===== config.mk =====
export PLATFORM = ihp-sg13g2
export DESIGN_NAME = robot_controller
export DESIGN_NICKNAME = d
export VERILOG_FILES = /design/src/rtl/line_follower_pkg.sv /design/src/rtl/sensor_sync.sv /design/src/rtl/robot_controller.sv
export SDC_FILE = /design/constraint.sdc
export NUM_CORES = 1
export LEC_CHECK = 0
export ABC_AREA = 0
export BUFFER_PORTS_ARGS = -buffer_cell sg13g2_buf_2
export CORE_AREA = 18 18 81 84
export DETAILED_ROUTE_END_ITERATION = 8
export DIE_AREA = 0 0 99 102
export GPL_TIMING_DRIVEN = 0
export PLACE_DENSITY = 0.48
export REMOVE_ABC_BUFFERS = 1
export SLEW_MARGIN = 20
export SYNTH_ARGS = -nofsm -noshare
export SYNTH_HDL_FRONTEND = slang
export SYNTH_SLANG_ARGS = --single-unit

===== constraint.sdc =====
create_clock -name clk -period 0.9 [get_ports clk]
set_input_delay 0.09 -clock clk [delete_from_list [all_inputs] [get_ports clk]]
set_output_delay 0.09 -clock clk [all_outputs]
set_load 0.01 [all_outputs]

===== src/rtl/line_follower_pkg.sv =====
// Shared types and constants for the line-following robot controller.
// The timebase counts 10 ns ticks; one PWM period spans PERIOD_LAST+1 counts.
package line_follower_pkg;

    localparam int TIMEBASE_WIDTH = 21;
    localparam logic [TIMEBASE_WIDTH-1:0] PERIOD_LAST = 21'd1_999_999;

    typedef enum logic [2:0] {
        RESET,
        FORWARD,
        GENTLE_LEFT,
        SHARP_LEFT,
        GENTLE_RIGHT,
        SHARP_RIGHT
    } robot_state;

    // Sensor bits are {left, mid, right}; ambiguous patterns fall back to FORWARD.
    function automatic robot_state decode_sensor(input logic [2:0] sensor);
        robot_state result;
        case (sensor)
            3'b110:  result = GENTLE_LEFT;
            3'b100:  result = SHARP_LEFT;
            3'b011:  result = GENTLE_RIGHT;
            3'b001:  result = SHARP_RIGHT;
            default: result = FORWARD;
        endcase
        return result;
    endfunction

endpackage


===== src/rtl/sensor_sync.sv =====
// Two-stage synchroniser for the asynchronous line sensors.
// Both stages clear asynchronously so reset never lets a stale reading through.
module sensor_sync #(
    parameter int WIDTH = 3
) (
    input  logic             clk,
    input  logic             reset,
    input  logic [WIDTH-1:0] d,
    output logic [WIDTH-1:0] q
);

    logic [WIDTH-1:0] stage1;

    always_ff @(posedge clk or posedge reset) begin
        if (reset) begin
            stage1 <= '0;
            q      <= '0;
        end else begin
            stage1 <= d;
            q      <= stage1;
        end
    end

endmodule


===== src/rtl/robot_controller.sv =====
// Line-follower steering FSM: samples the synchronised sensors once per PWM
// period and drives Moore motor commands so no PWM pulse is ever truncated.
module robot_controller
    import line_follower_pkg::*;
(
    input  logic                      clk,
    input  logic                      reset,
    input  logic [2:0]                sensor,
    input  logic [TIMEBASE_WIDTH-1:0] count_in,
    output logic                      count_reset,
    output logic                      motor_l_reset,
    output logic                      motor_r_reset,
    output logic                      motor_l_direction,
    output logic                      motor_r_direction
);

    logic [2:0] sensor_s;
    robot_state state;
    robot_state next_state;
    logic       period_end;

    sensor_sync #(.WIDTH(3)) u_sensor_sync (
        .clk   (clk),
        .reset (reset),
        .d     (sensor),
        .q     (sensor_s)
    );

    // Greater-or-equal so a timebase overshoot still closes the period.
    assign period_end = (count_in >= PERIOD_LAST);

    always_ff @(posedge clk or posedge reset) begin
        if (reset) begin
            state <= RESET;
        end else begin
            state <= next_state;
        end
    end

    always_comb begin
        next_state  = state;
        count_reset = 1'b0;
        case (state)
            RESET: begin
                count_reset = 1'b1;
                next_state  = decode_sensor(sensor_s);
            end
            default: begin
                if (period_end) begin
                    count_reset = 1'b1;
                    next_state  = decode_sensor(sensor_s);
                end
            end
        endcase
    end

    // Motor commands depend on the state register alone, keeping them glitch-free.
    always_comb begin
        motor_l_reset     = 1'b1;
        motor_l_direction = 1'b0;
        motor_r_reset     = 1'b1;
        motor_r_direction = 1'b0;
        case (state)
            FORWARD: begin
                motor_l_reset     = 1'b0;
                motor_l_direction = 1'b0;
                motor_r_reset     = 1'b0;
                motor_r_direction = 1'b1;
            end
            GENTLE_LEFT: begin
                motor_l_reset     = 1'b1;
                motor_l_direction = 1'b0;
                motor_r_reset     = 1'b0;
                motor_r_direction = 1'b1;
            end
            SHARP_LEFT: begin
                motor_l_reset     = 1'b0;
                motor_l_direction = 1'b1;
                motor_r_reset     = 1'b0;
                motor_r_direction = 1'b1;
            end
            GENTLE_RIGHT: begin
                motor_l_reset     = 1'b0;
                motor_l_direction = 1'b0;
                motor_r_reset     = 1'b1;
                motor_r_direction = 1'b0;
            end
            SHARP_RIGHT: begin
                motor_l_reset     = 1'b0;
                motor_l_direction = 1'b0;
                motor_r_reset     = 1'b0;
                motor_r_direction = 1'b0;
            end
            default: begin
                motor_l_reset     = 1'b1;
                motor_l_direction = 1'b0;
                motor_r_reset     = 1'b1;
                motor_r_direction = 1'b0;
            end
        endcase
    end

endmodule


==> metrics.csv, run 1 <==
metric,value,unit
Starting Density,21.6,%
Worst Path Buf+Inv,3,
total grt overflow,0,
H-tree depth,1,
Root Buffer,buf_2,
CTS tree,done,
DIE WIDTH,99,microns
antenna violations before repair,0,
P_leak,177,nW
CTS max path bufs,2,
"flops & latches, synth",9,
first-pass GRT wire length,2.97,mm
die area,10100,sq um
via count,469,
# Taps,0,
cell area after synthesis,865,sq um
peak per-stage delay on the critical path,0.15,ns
Final ANT Viol Nets,0,
Ys Warns,1,
Syn Area/Cell,17.7,sq um
max-cap check violation count,0,
n_diodes,0,
CP dominant cell by count,buf_2,
pwr/cell area,956,nW/um^2
clock slew at reported path FFs,0.05,ns
Iteration-0 DRC Markers,19,
NumNets Final,117,
total iterations of the first detailed-routing run,4,
Rows,17,
Hold Path Class,in -> reg,
post-synthesis cell count,49,
"Clk Latency, worst-skew pair",0.15,ns
sequential fraction of the synthesis area,50.9,%
Top Ports,31,
unrepaired setup endpoints after global routing,false,
DRC,0,
WP data required,0.81,ns
Worst IR Drop VDD,7.89,mV
fin crit share,93.1,%
aggregate routed wire length,1.96,mm
share of cells above drive strength 1,41.1,%
dpl ws,-0.0919,ns
CP Cell Sequence,buf_2 > and4_1 > o21ai_1 > buf_1 > a21oi_1 > nand2b_1 > buf_2,
core area,4010,sq um
Non-Filler Instances,90,
final hold violations,0,
"Max stage delay cell, worst path",and4_1,
vias in the first global route,447,
Vias/cell,5.21,
CTS buffer count,3,
"delay-heaviest family, CP",buffers and inverters,
slew margin rel.,91.7,%
status,"finished, final reports clean",
Max Slew Vio Count,0,
Worst Tran Pin Value,0.208,ns
min Tclk post-route,0.838,ns
Area growth syn-to-layout,42.6,%
clk sinks,9,
max-fanout violation count,0,
type of the worst setup path,in -> out,
Yosys cell types,20,
Fin Clk Skew,0.00234,ns
Final setup violation count,0,
Die Ht,102,microns
post-route setup slack,0.0623,ns
fmax,1190,MHz
post-layout util,30.8,%
critical path endpoint category,primary output,
Port Buf Inserts,30,
largest net degree at the start of global routing,9,
drt wl/cell,21.8,microns
CP Max Fanout,8,
total placed cells including tap cells,80,
Overall Global Routing Usage,2.78,%
routability congestion estimate,0.463,
critical path arrival,0.75,ns
startpoint types,input pin,
Setup TNS Final,0,ns
internal reg-to-reg setup slack,0.14,ns
[cell families (layout without fill, tap and decap cells)]
| logic type | count (synthesis) | in the layout | share of synthesized area, % |
|---|---|---|---|
| AOI/OAI and AO/OA | 10 | 10 | 11.9 |
| xor gates and xnor gates | 1 | 1 | 1.68 |
| buffers and inverters | 4 | 45 | 2.73 |
| DFF | 9 | 9 | 50.9 |
| muxes | 1 | 1 | 2.10 |
| and+or+nand+nor | 24 | 24 | 30.6 |
[repair_timing]
action | CTS | global route
gates resized for setup | 0 | 1
hold buffers | 0 | 1
pin swaps | 1 | 1
endpoints found under the hold margin | 0 | 1
setup buffers | 2 | 3
setup endpoints to repair | 1 | 1
[cell usage in the layout, fill, tap and decap left out, types with 2 or more instances in the layout]
cell | Yosys | final
nand3_1 | 2 | 2
a221oi_1 | 2 | 2
a21oi_1 | 5 | 5
buf_1 | 1 | 6
buf_2 | 0 | 34
or3_1 | 6 | 6
nand4_1 | 2 | 2
inv_1 | 3 | 4
nor3_1 | 3 | 3
dfrbpq_1 | 9 | 8
o21ai_1 | 2 | 2
and4_1 | 2 | 2
nand2b_1 | 4 | 4
[layout make-up]
cell class,instances,area (sq um)
clock buffers,3,27.2
fillers,283,2780
inverters,3,16.3
multi-input cells,36,401
repair buffers,38,341
clock inverters,1,5.44
flip-flops and latches,9,443
[layer usage]
| layer | global-route usage (%) | share of wire [%] | wire length, microns |
|---|---|---|---|
| Metal2 | 7.95 | 59 | 1150 |
| Metal3 | 3.64 | 40 | 778 |
| Metal4 | 0 | 1.3 | 26 |
| Metal5 | 0 | 0 | 0 |
[cell usage after synthesis]
cell type	n	share of area, %
nor2_1	1	0.84
xor2_1	1	1.7
mux2_1	1	2.1
a221oi_1	2	3.4
or4_1	1	1.7
nor2_2	1	1.3
and4_2	1	1.9
buf_1	1	0.84
a21oi_1	5	5.2
o21ai_1	2	2.1
nand2_1	1	0.84
or3_1	6	8.8
nor3_1	3	3.1
nand2b_1	4	4.2
nand4_1	2	2.5
a22oi_1	1	1.3
dfrbpq_1	9	51
nand3_1	2	2.1
and4_1	2	3.4
inv_1	3	1.9
[worst paths after layout]
check                                                   from                           endpoint  cells after the start
max reg2reg                             state[1]$_DFFE_PP0P_               state[1]$_DFFE_PP0P_                      4
min                                                sensor[0]  u_sensor_sync.stage1[0]$_DFF_PP0_                      1
max                                             count_in[19]                        count_reset                      7
min in group asynchronous                              reset  u_sensor_sync.stage1[1]$_DFF_PP0_                      2
max in group asynchronous                              reset  u_sensor_sync.stage1[2]$_DFF_PP0_                      3
min reg2reg                u_sensor_sync.stage1[2]$_DFF_PP0_       u_sensor_sync.q[2]$_DFF_PP0_                      0
[stage by stage]
step / area, sq um / hold slack [ns] / power (mW)
after CTS: 1190 / 0.0118 / 1.19
after detailed placement: 1140 / 0.182 / 1.04
after floorplan: 858 / 0.122 / 0.863
after global routing: 1230 / 0.00202 / 1.25
after global placement: 1130 / 0.181 / 1.03
final: 1230 / 0.0193 / 1.18
[sequential cells by signal (all words and copies together), names as in the netlist]
register / count
u_sensor_sync.q: 3
u_sensor_sync.stage1: 3
state: 3
[report_power, final]
| group | switching [mW] | total, mW | internal, mW |
|---|---|---|---|
| registers | 0.0664 | 0.701 | 0.635 |
| clock network | 0.0799 | 0.149 | 0.0693 |
| logic | 0.150 | 0.328 | 0.178 |
| total | 0.297 | 1.18 | 0.882 |
(Power assumes the default switching activity.)
==> run 2, diff against run 1 <==
--- a/config.mk
+++ b/config.mk
@@ -16,4 +16,5 @@
 export SLEW_MARGIN = 20
 export SYNTH_ARGS = -nofsm -noshare
 export SYNTH_HDL_FRONTEND = slang
+export SYNTH_HIERARCHICAL = 1
 export SYNTH_SLANG_ARGS = --single-unit
==> metrics.csv, run 2 <==
metric,value,unit,change
Yosys cell types,20,,unchanged
Sw Share,26.5,%,was 25.2%
P_leak,177,nW,about the same
total placed cells including tap cells,81,,was 80
DRC,0,,unchanged
Worst Tran Pin Value,0.131,ns,was 0.208 ns
Clock Power Share,12.9,%,was 12.7%
sequential fraction of the synthesis area,50.2,%,was 50.9%
critical path arrival,0.74,ns,was 0.75 ns
Vias/cell,5.34,,was 5.21
Max Slew Vio Count,0,,unchanged
Fin Clk Skew,0.00339,ns,was 0.00234 ns
Hold Path Class,in -> async,,was in -> reg
top-count cell post-synth,dfrbpq_1,,unchanged
min Tclk post-route,0.830,ns,was 0.838 ns
Top Layer Used,Metal3,,was Metal4
DIE WIDTH,99,microns,unchanged
post-route setup slack,0.0704,ns,was 0.0623 ns
core area,4010,sq um,unchanged
r2r endpoint,state[1]$_DFFE_PP0P_,,unchanged
pwr/cell area,956,nW/um^2,about the same
first-pass GRT wire length,3.22,mm,was 2.97 mm
fin crit share,92.2,%,was 93.1%
n_diodes,0,,unchanged
fmax,1210,MHz,was 1190 MHz
Overall Global Routing Usage,3.00,%,was 2.78%
"commonest cells after routing, fill and taps aside","buf_2 (34), dfrbpq_1 (8), or3_1 (6), a21oi_1 (6), inv_1 (5)",,"was buf_2 (34), dfrbpq_1 (8), or3_1 (6), buf_1 (6), a21oi_1 (5)"
drt wl/cell,23.3,microns,was 21.8 microns
internal reg-to-reg setup slack,0.11,ns,was 0.14 ns
Worst IR Drop VDD,2.72,mV,was 7.89 mV
final hold violations,0,,unchanged
CTS buffer count,3,,unchanged
Setup TNS Final,0,ns,unchanged
WP data required,0.81,ns,about the same
share of cells above drive strength 1,41.3,%,was 41.1%
post-synth top area share,50.2,%,was 50.9%
Top Ports,31,,unchanged
Metal4 wire len,0,microns,was 26 microns
total iterations of the first detailed-routing run,2,,was 4
"flops & latches, synth",9,,unchanged
max-fanout violation count,0,,unchanged
WL Metal3,773,microns,was 778 microns
Area growth syn-to-layout,44.0,%,was 42.6%
max-cap check violation count,0,,unchanged
Root Buffer,buf_2,,unchanged
"commonest non-fill, non-tap cell in the layout",buf_2,,unchanged
Port Buf Inserts,30,,unchanged
die area,10100,sq um,unchanged
Rows,17,,unchanged
Final setup violation count,0,,unchanged
Largest regs,"state x3, u_sensor_sync/q x3, u_sensor_sync/stage1 x3",,"was state x3, u_sensor_sync.q x3, u_sensor_sync.stage1 x3"
register share of total power,58.1,%,was 59.5%
"Clk Latency, worst-skew pair",0.16,ns,was 0.15 ns
aggregate routed wire length,2.14,mm,was 1.96 mm
Die Ht,102,microns,unchanged
clock slew at reported path FFs,0.06,ns,was 0.05 ns
H-tree depth,1,,unchanged
hold_ws,0.187,ns,was 0.0193 ns
logic gate share of total power,28.9,%,was 27.8%
# Taps,0,,unchanged
via count,491,,was 469
Ys Warns,4,,was 1
Final ANT Viol Nets,0,,unchanged
Int Pwr,889,uW,was 882 uW
total grt overflow,0,,unchanged
synth cell count leaders,"dfrbpq_1 (9), a21oi_1 (6), or3_1 (6)",,"was dfrbpq_1 (9), or3_1 (6), a21oi_1 (5)"
CTS max path bufs,2,,unchanged
Register-to-Register Path Depth,4,,unchanged
post-DP HPWL,1.70,mm,
unrepaired setup endpoints after global routing,false,,unchanged
Sw Pwr,321,uW,was 297 uW
"Primary FF master, synth",dfrbpq_1,,unchanged
type of the worst setup path,reg -> out,,was in -> out
clk sinks,9,,unchanged
critical path endpoint category,primary output,,unchanged
NumNets Final,119,,was 117
Non-Filler Instances,92,,was 90
cell area after synthesis,878,sq um,was 865 sq um
R2R Path Start,state[2]$_DFFE_PP0P_,,was state[1]$_DFFE_PP0P_
antenna violations before repair,0,,unchanged
Metal2 Routed Length,1.37,mm,was 1.15 mm
Starting Density,21.9,%,was 21.6%
Syn Area/Cell,17.2,sq um,was 17.7 sq um
startpoint types,register,,was input pin
largest net degree at the start of global routing,9,,unchanged
routability congestion estimate,0.453,,was 0.463
slew margin rel.,94.8,%,was 91.7%
Iteration-0 DRC Markers,32,,was 19
vias in the first global route,505,,was 447
CTS tree,done,,unchanged
dpl ws,-0.0671,ns,was -0.0919 ns
post-synthesis cell count,51,,was 49
CP Max Fanout,7,,was 8
total power draw,1.21,mW,was 1.18 mW
Synth area leaders,"dfrbpq_1 (50%), or3_1 (8.7%), a21oi_1 (6.2%), nand2b_1 (4.1%), a221oi_1 (3.3%)",,"was dfrbpq_1 (51%), or3_1 (8.8%), a21oi_1 (5.2%), nand2b_1 (4.2%), a221oi_1 (3.4%)"
post-synth top area cell,dfrbpq_1,,unchanged
status,"finished, final reports clean",,unchanged
-- run 2: timing repair --
item,4_1_cts,5_1_grt
hold buffers,0,3
pin swaps,1,1
hold endpoints to repair,0,3
setup buffers,2,2
cloned,0,0
endpoints found under the setup margin,1,2
gates resized for setup,0,2
-- run 2: cells by family after synthesis --
group / Yosys count / share of synthesized area, %
simple gates: 24 / 30.2
compound gates: 10 / 11.8
flops: 9 / 50.2
buf+inv: 6 / 4.13
xor+xnor: 1 / 1.65
mux: 1 / 2.07
-- run 2: worst max path at each step --
stage | start | to | slack [ns] | cells past startpoint
finish | state[2]$_DFFE_PP0P_ | count_reset | 0.07 | 3
floorplan | count_in[9] | state[1]$_DFFE_PP0P_ | 0.13 | 4
global route | state[2]$_DFFE_PP0P_ | count_reset | 0.004 | 3
global placement | count_in[9] | state[1]$_DFFE_PP0P_ | -0.06 | 5
detailed placement | count_in[9] | state[1]$_DFFE_PP0P_ | -0.07 | 5
CTS | count_in[14] | count_reset | 0.03 | 6
-- run 2: critical path, cell delays in order (launching register included) --
cell	delay, ns
dfrbpq_1	0.24
or3_1	0.20
nand2b_1	0.05
buf_2	0.09
-- run 2: per-stage QoR --
step                utilization (%)  instance area [sq um]
finish                         31.5                   1260
floorplan                         -                    871
CTS                            29.9                   1200
global route                   31.5                   1260
global placement               28.5                   1140
detailed placement             28.7                   1150
-- run 2: cell type report --
cell class	count	area (sq um)
multi-input combinational	36	401
inverter	5	29.0
clock buffer	3	27.2
timing repair buffer	38	359
clock inverter	1	5.44
fill	281	2750
sequential	9	443
-- run 2: layer usage --
layer / vias to the layer above / track usage [%]
Metal5: - / 0
Metal2: 215 / 7.71
Metal4: 0 / 0
Metal3: 0 / 4.61
Metal1: 276 / -
-- run 2: power by group through the flow --
stage | clock network, mW | logic, mW | registers (mW)
after floorplan | 0 | 0.187 | 0.681
after global placement | 0 | 0.329 | 0.701
after detailed placement | 0 | 0.337 | 0.704
after CTS | 0.163 | 0.343 | 0.697
after global routing | 0.188 | 0.393 | 0.710
final | 0.156 | 0.350 | 0.703
==> run 3, diff against run 2 <==
--- a/config.mk
+++ b/config.mk
@@ -7,12 +7,14 @@
 export LEC_CHECK = 0
 export ABC_AREA = 0
 export BUFFER_PORTS_ARGS = -buffer_cell sg13g2_buf_2
+export CELL_PAD_IN_SITES_DETAIL_PLACEMENT = 1
+export CELL_PAD_IN_SITES_GLOBAL_PLACEMENT = 2
 export CORE_AREA = 18 18 81 84
+export CTS_BUF_LIST = sg13g2_buf_2
 export DETAILED_ROUTE_END_ITERATION = 8
 export DIE_AREA = 0 0 99 102
 export GPL_TIMING_DRIVEN = 0
-export PLACE_DENSITY = 0.48
-export REMOVE_ABC_BUFFERS = 1
+export PLACE_DENSITY = 0.72
 export SLEW_MARGIN = 20
 export SYNTH_ARGS = -nofsm -noshare
 export SYNTH_HDL_FRONTEND = slang
==> metrics.csv, run 3 (synthesis results as in run 2) <==
metric,value,unit,change
status,"finished, final reports clean",,unchanged
max-cap check violation count,0,,unchanged
cell depth of the worst hold path,1,,
pwr/cell area,987,nW/um^2,was 956 nW/um^2
"Clk Latency, worst-skew pair",0.15,ns,was 0.16 ns
aggregate routed wire length,2.18,mm,was 2.14 mm
clock slew at reported path FFs,0.05,ns,was 0.06 ns
CTS tree,done,,unchanged
register area,443,sq um,unchanged
CP Cell Sequence,buf_2 > or4_1 > nor2_2 > a21oi_1 > nand2b_1 > buf_2,,was or3_1 > nand2b_1 > buf_2
Worst IR Drop VDD,6.88,mV,was 2.72 mV
critical path arrival,0.75,ns,was 0.74 ns
# fillers,308,,was 281
post-synthesis net count,77,,
fin crit share,93.8,%,was 92.2%
min Tclk post-route,0.844,ns,was 0.830 ns
Top Ports,31,,unchanged
NumNets Final,114,,was 119
total power draw,1.19,mW,was 1.21 mW
fmax,1180,MHz,was 1210 MHz
Final setup violation count,0,,unchanged
max-fanout violation count,0,,unchanged
die area,10100,sq um,unchanged
type of the worst setup path,in -> out,,was reg -> out
CP dominant cell by count,buf_2,,
largest net degree at the start of global routing,9,,unchanged
antenna violations before repair,0,,unchanged
Fin Clk Skew,0.000625,ns,was 0.00339 ns
Iteration-0 DRC Markers,27,,was 32
peak per-stage delay on the critical path,0.22,ns,was 0.24 ns
Largest regs,"state x3, u_sensor_sync/q x3, u_sensor_sync/stage1 x3",,unchanged
"commonest cells after routing, fill and taps aside","buf_2 (33), dfrbpq_1 (8), or3_1 (6), a21oi_1 (6), inv_1 (5)",,"was buf_2 (34), dfrbpq_1 (8), or3_1 (6), a21oi_1 (6), inv_1 (5)"
Overall Global Routing Usage,3.13,%,was 3.00%
area of the multi-input gates,401,sq um,unchanged
HP Start,sensor[1],,
via count,463,,was 491
Register-to-Register Path Depth,4,,unchanged
total placed cells including tap cells,82,,was 81
core area,4010,sq um,unchanged
r2r endpoint,state[1]$_DFFE_PP0P_,,unchanged
critical path endpoint category,primary output,,unchanged
vias in the first global route,506,,was 505
CTS buffer count,3,,unchanged
share of cells above drive strength 1,43.7,%,was 41.3%
hold_ws,0.0202,ns,was 0.187 ns
Rows,17,,unchanged
# Taps,0,,unchanged
total grt overflow,0,,unchanged
R2R Path Start,state[2]$_DFFE_PP0P_,,unchanged
CTS max path bufs,2,,unchanged
DIE WIDTH,99,microns,unchanged
n_diodes,0,,unchanged
Port Buf Inserts,30,,unchanged
routability congestion estimate,0.575,,was 0.453
drt wl/cell,25.1,microns,was 23.3 microns
P_leak,171,nW,was 177 nW
DRC,0,,unchanged
Die Ht,102,microns,unchanged
total iterations of the first detailed-routing run,4,,was 2
post-layout util,30.1,%,was 31.5%
Area growth syn-to-layout,37.4,%,was 44.0%
WP data required,0.81,ns,about the same
Worst Tran Pin Value,0.145,ns,was 0.131 ns
Root Buffer,buf_2,,unchanged
unrepaired setup endpoints after global routing,false,,unchanged
CP Max Fanout,6,,was 7
"Max stage delay cell, worst path",or4_1,,was dfrbpq_1
post-cts hold buffer count,0,,unchanged
Non-Filler Instances,87,,was 92
Starting Density,21.9,%,unchanged
Hold Path Class,in -> reg,,was in -> async
clk sinks,9,,unchanged
"commonest non-fill, non-tap cell in the layout",buf_2,,unchanged
Worst Hold End,u_sensor_sync/stage1[1]$_DFF_PP0_,,
first-pass GRT wire length,3.34,mm,was 3.22 mm
slew margin rel.,94.2,%,was 94.8%
final hold violations,0,,unchanged
Final ANT Viol Nets,0,,unchanged
Vias/cell,5.32,,was 5.34
startpoint types,input pin,,was register
Max Slew Vio Count,0,,unchanged
internal reg-to-reg setup slack,0.10,ns,was 0.11 ns
H-tree depth,1,,unchanged
[run 3: timing repair]
| item | in CTS | in global routing |
|---|---|---|
| setup buffers | 2 | 0 |
| pin swaps | 1 | 1 |
| resized for setup | 1 | 2 |
| setup endpoints to repair | 1 | 4 |
[run 3: routing by layer]
metal / wire length [microns] / part of all wire [%] / track usage, % / vias up
Metal2: 982 / 45 / 6.86 / 191
Metal5: 0 / 0 / 0 / -
Metal4: 26 / 1.2 / 0 / 0
Metal1: - / - / - / 268
Metal3: 1170 / 54 / 5.72 / 4
[run 3: cell type report]
type | count | area share, %
sequential | 9 | 36.7
timing repair buffer | 33 | 25.0
clock inverter | 1 | 0.451
multi-input combinational | 36 | 33.2
inverter | 5 | 2.41
clock buffer | 3 | 2.26
[run 3: critical path: cells and delay by family]
family                 cells  cell delay (ns)
AO/OA/AOI/OAI              1             0.08
buffers and inverters      2             0.15
AND/OR/NAND/NOR            3             0.43
[run 3: how the worst max path moves through the flow]
stage / from / cells after the start / endpoint / slack (ns)
6_report: count_in[14] / 6 / count_reset / 0.06
5_1_grt: state[2]$_DFFE_PP0P_ / 4 / state[1]$_DFFE_PP0P_ / 0.004
4_1_cts: count_in[19] / 8 / count_reset / 0.03
3_5_place_dp: count_in[9] / 5 / state[1]$_DFFE_PP0P_ / -0.08
3_3_place_gp: count_in[9] / 5 / state[1]$_DFFE_PP0P_ / -0.07
2_1_floorplan: count_in[9] / 4 / state[1]$_DFFE_PP0P_ / 0.13
[run 3: report_power, final]
part / switching, mW / total, mW / internal (mW)
Sequential: 0.0636 / 0.699 / 0.635
Combinational: 0.166 / 0.344 / 0.178
Clock: 0.0780 / 0.148 / 0.0693
[run 3: stage by stage]
step,worst slack (ns),TNS (ns),cell area (sq um)
final,0.0561,0,1210
after global routing,0.00415,0,1210
after CTS,0.0290,0,1210
after detailed placement,-0.0835,-0.193,1160
after global placement,-0.0666,-0.145,1150
after floorplan,0.135,0,878
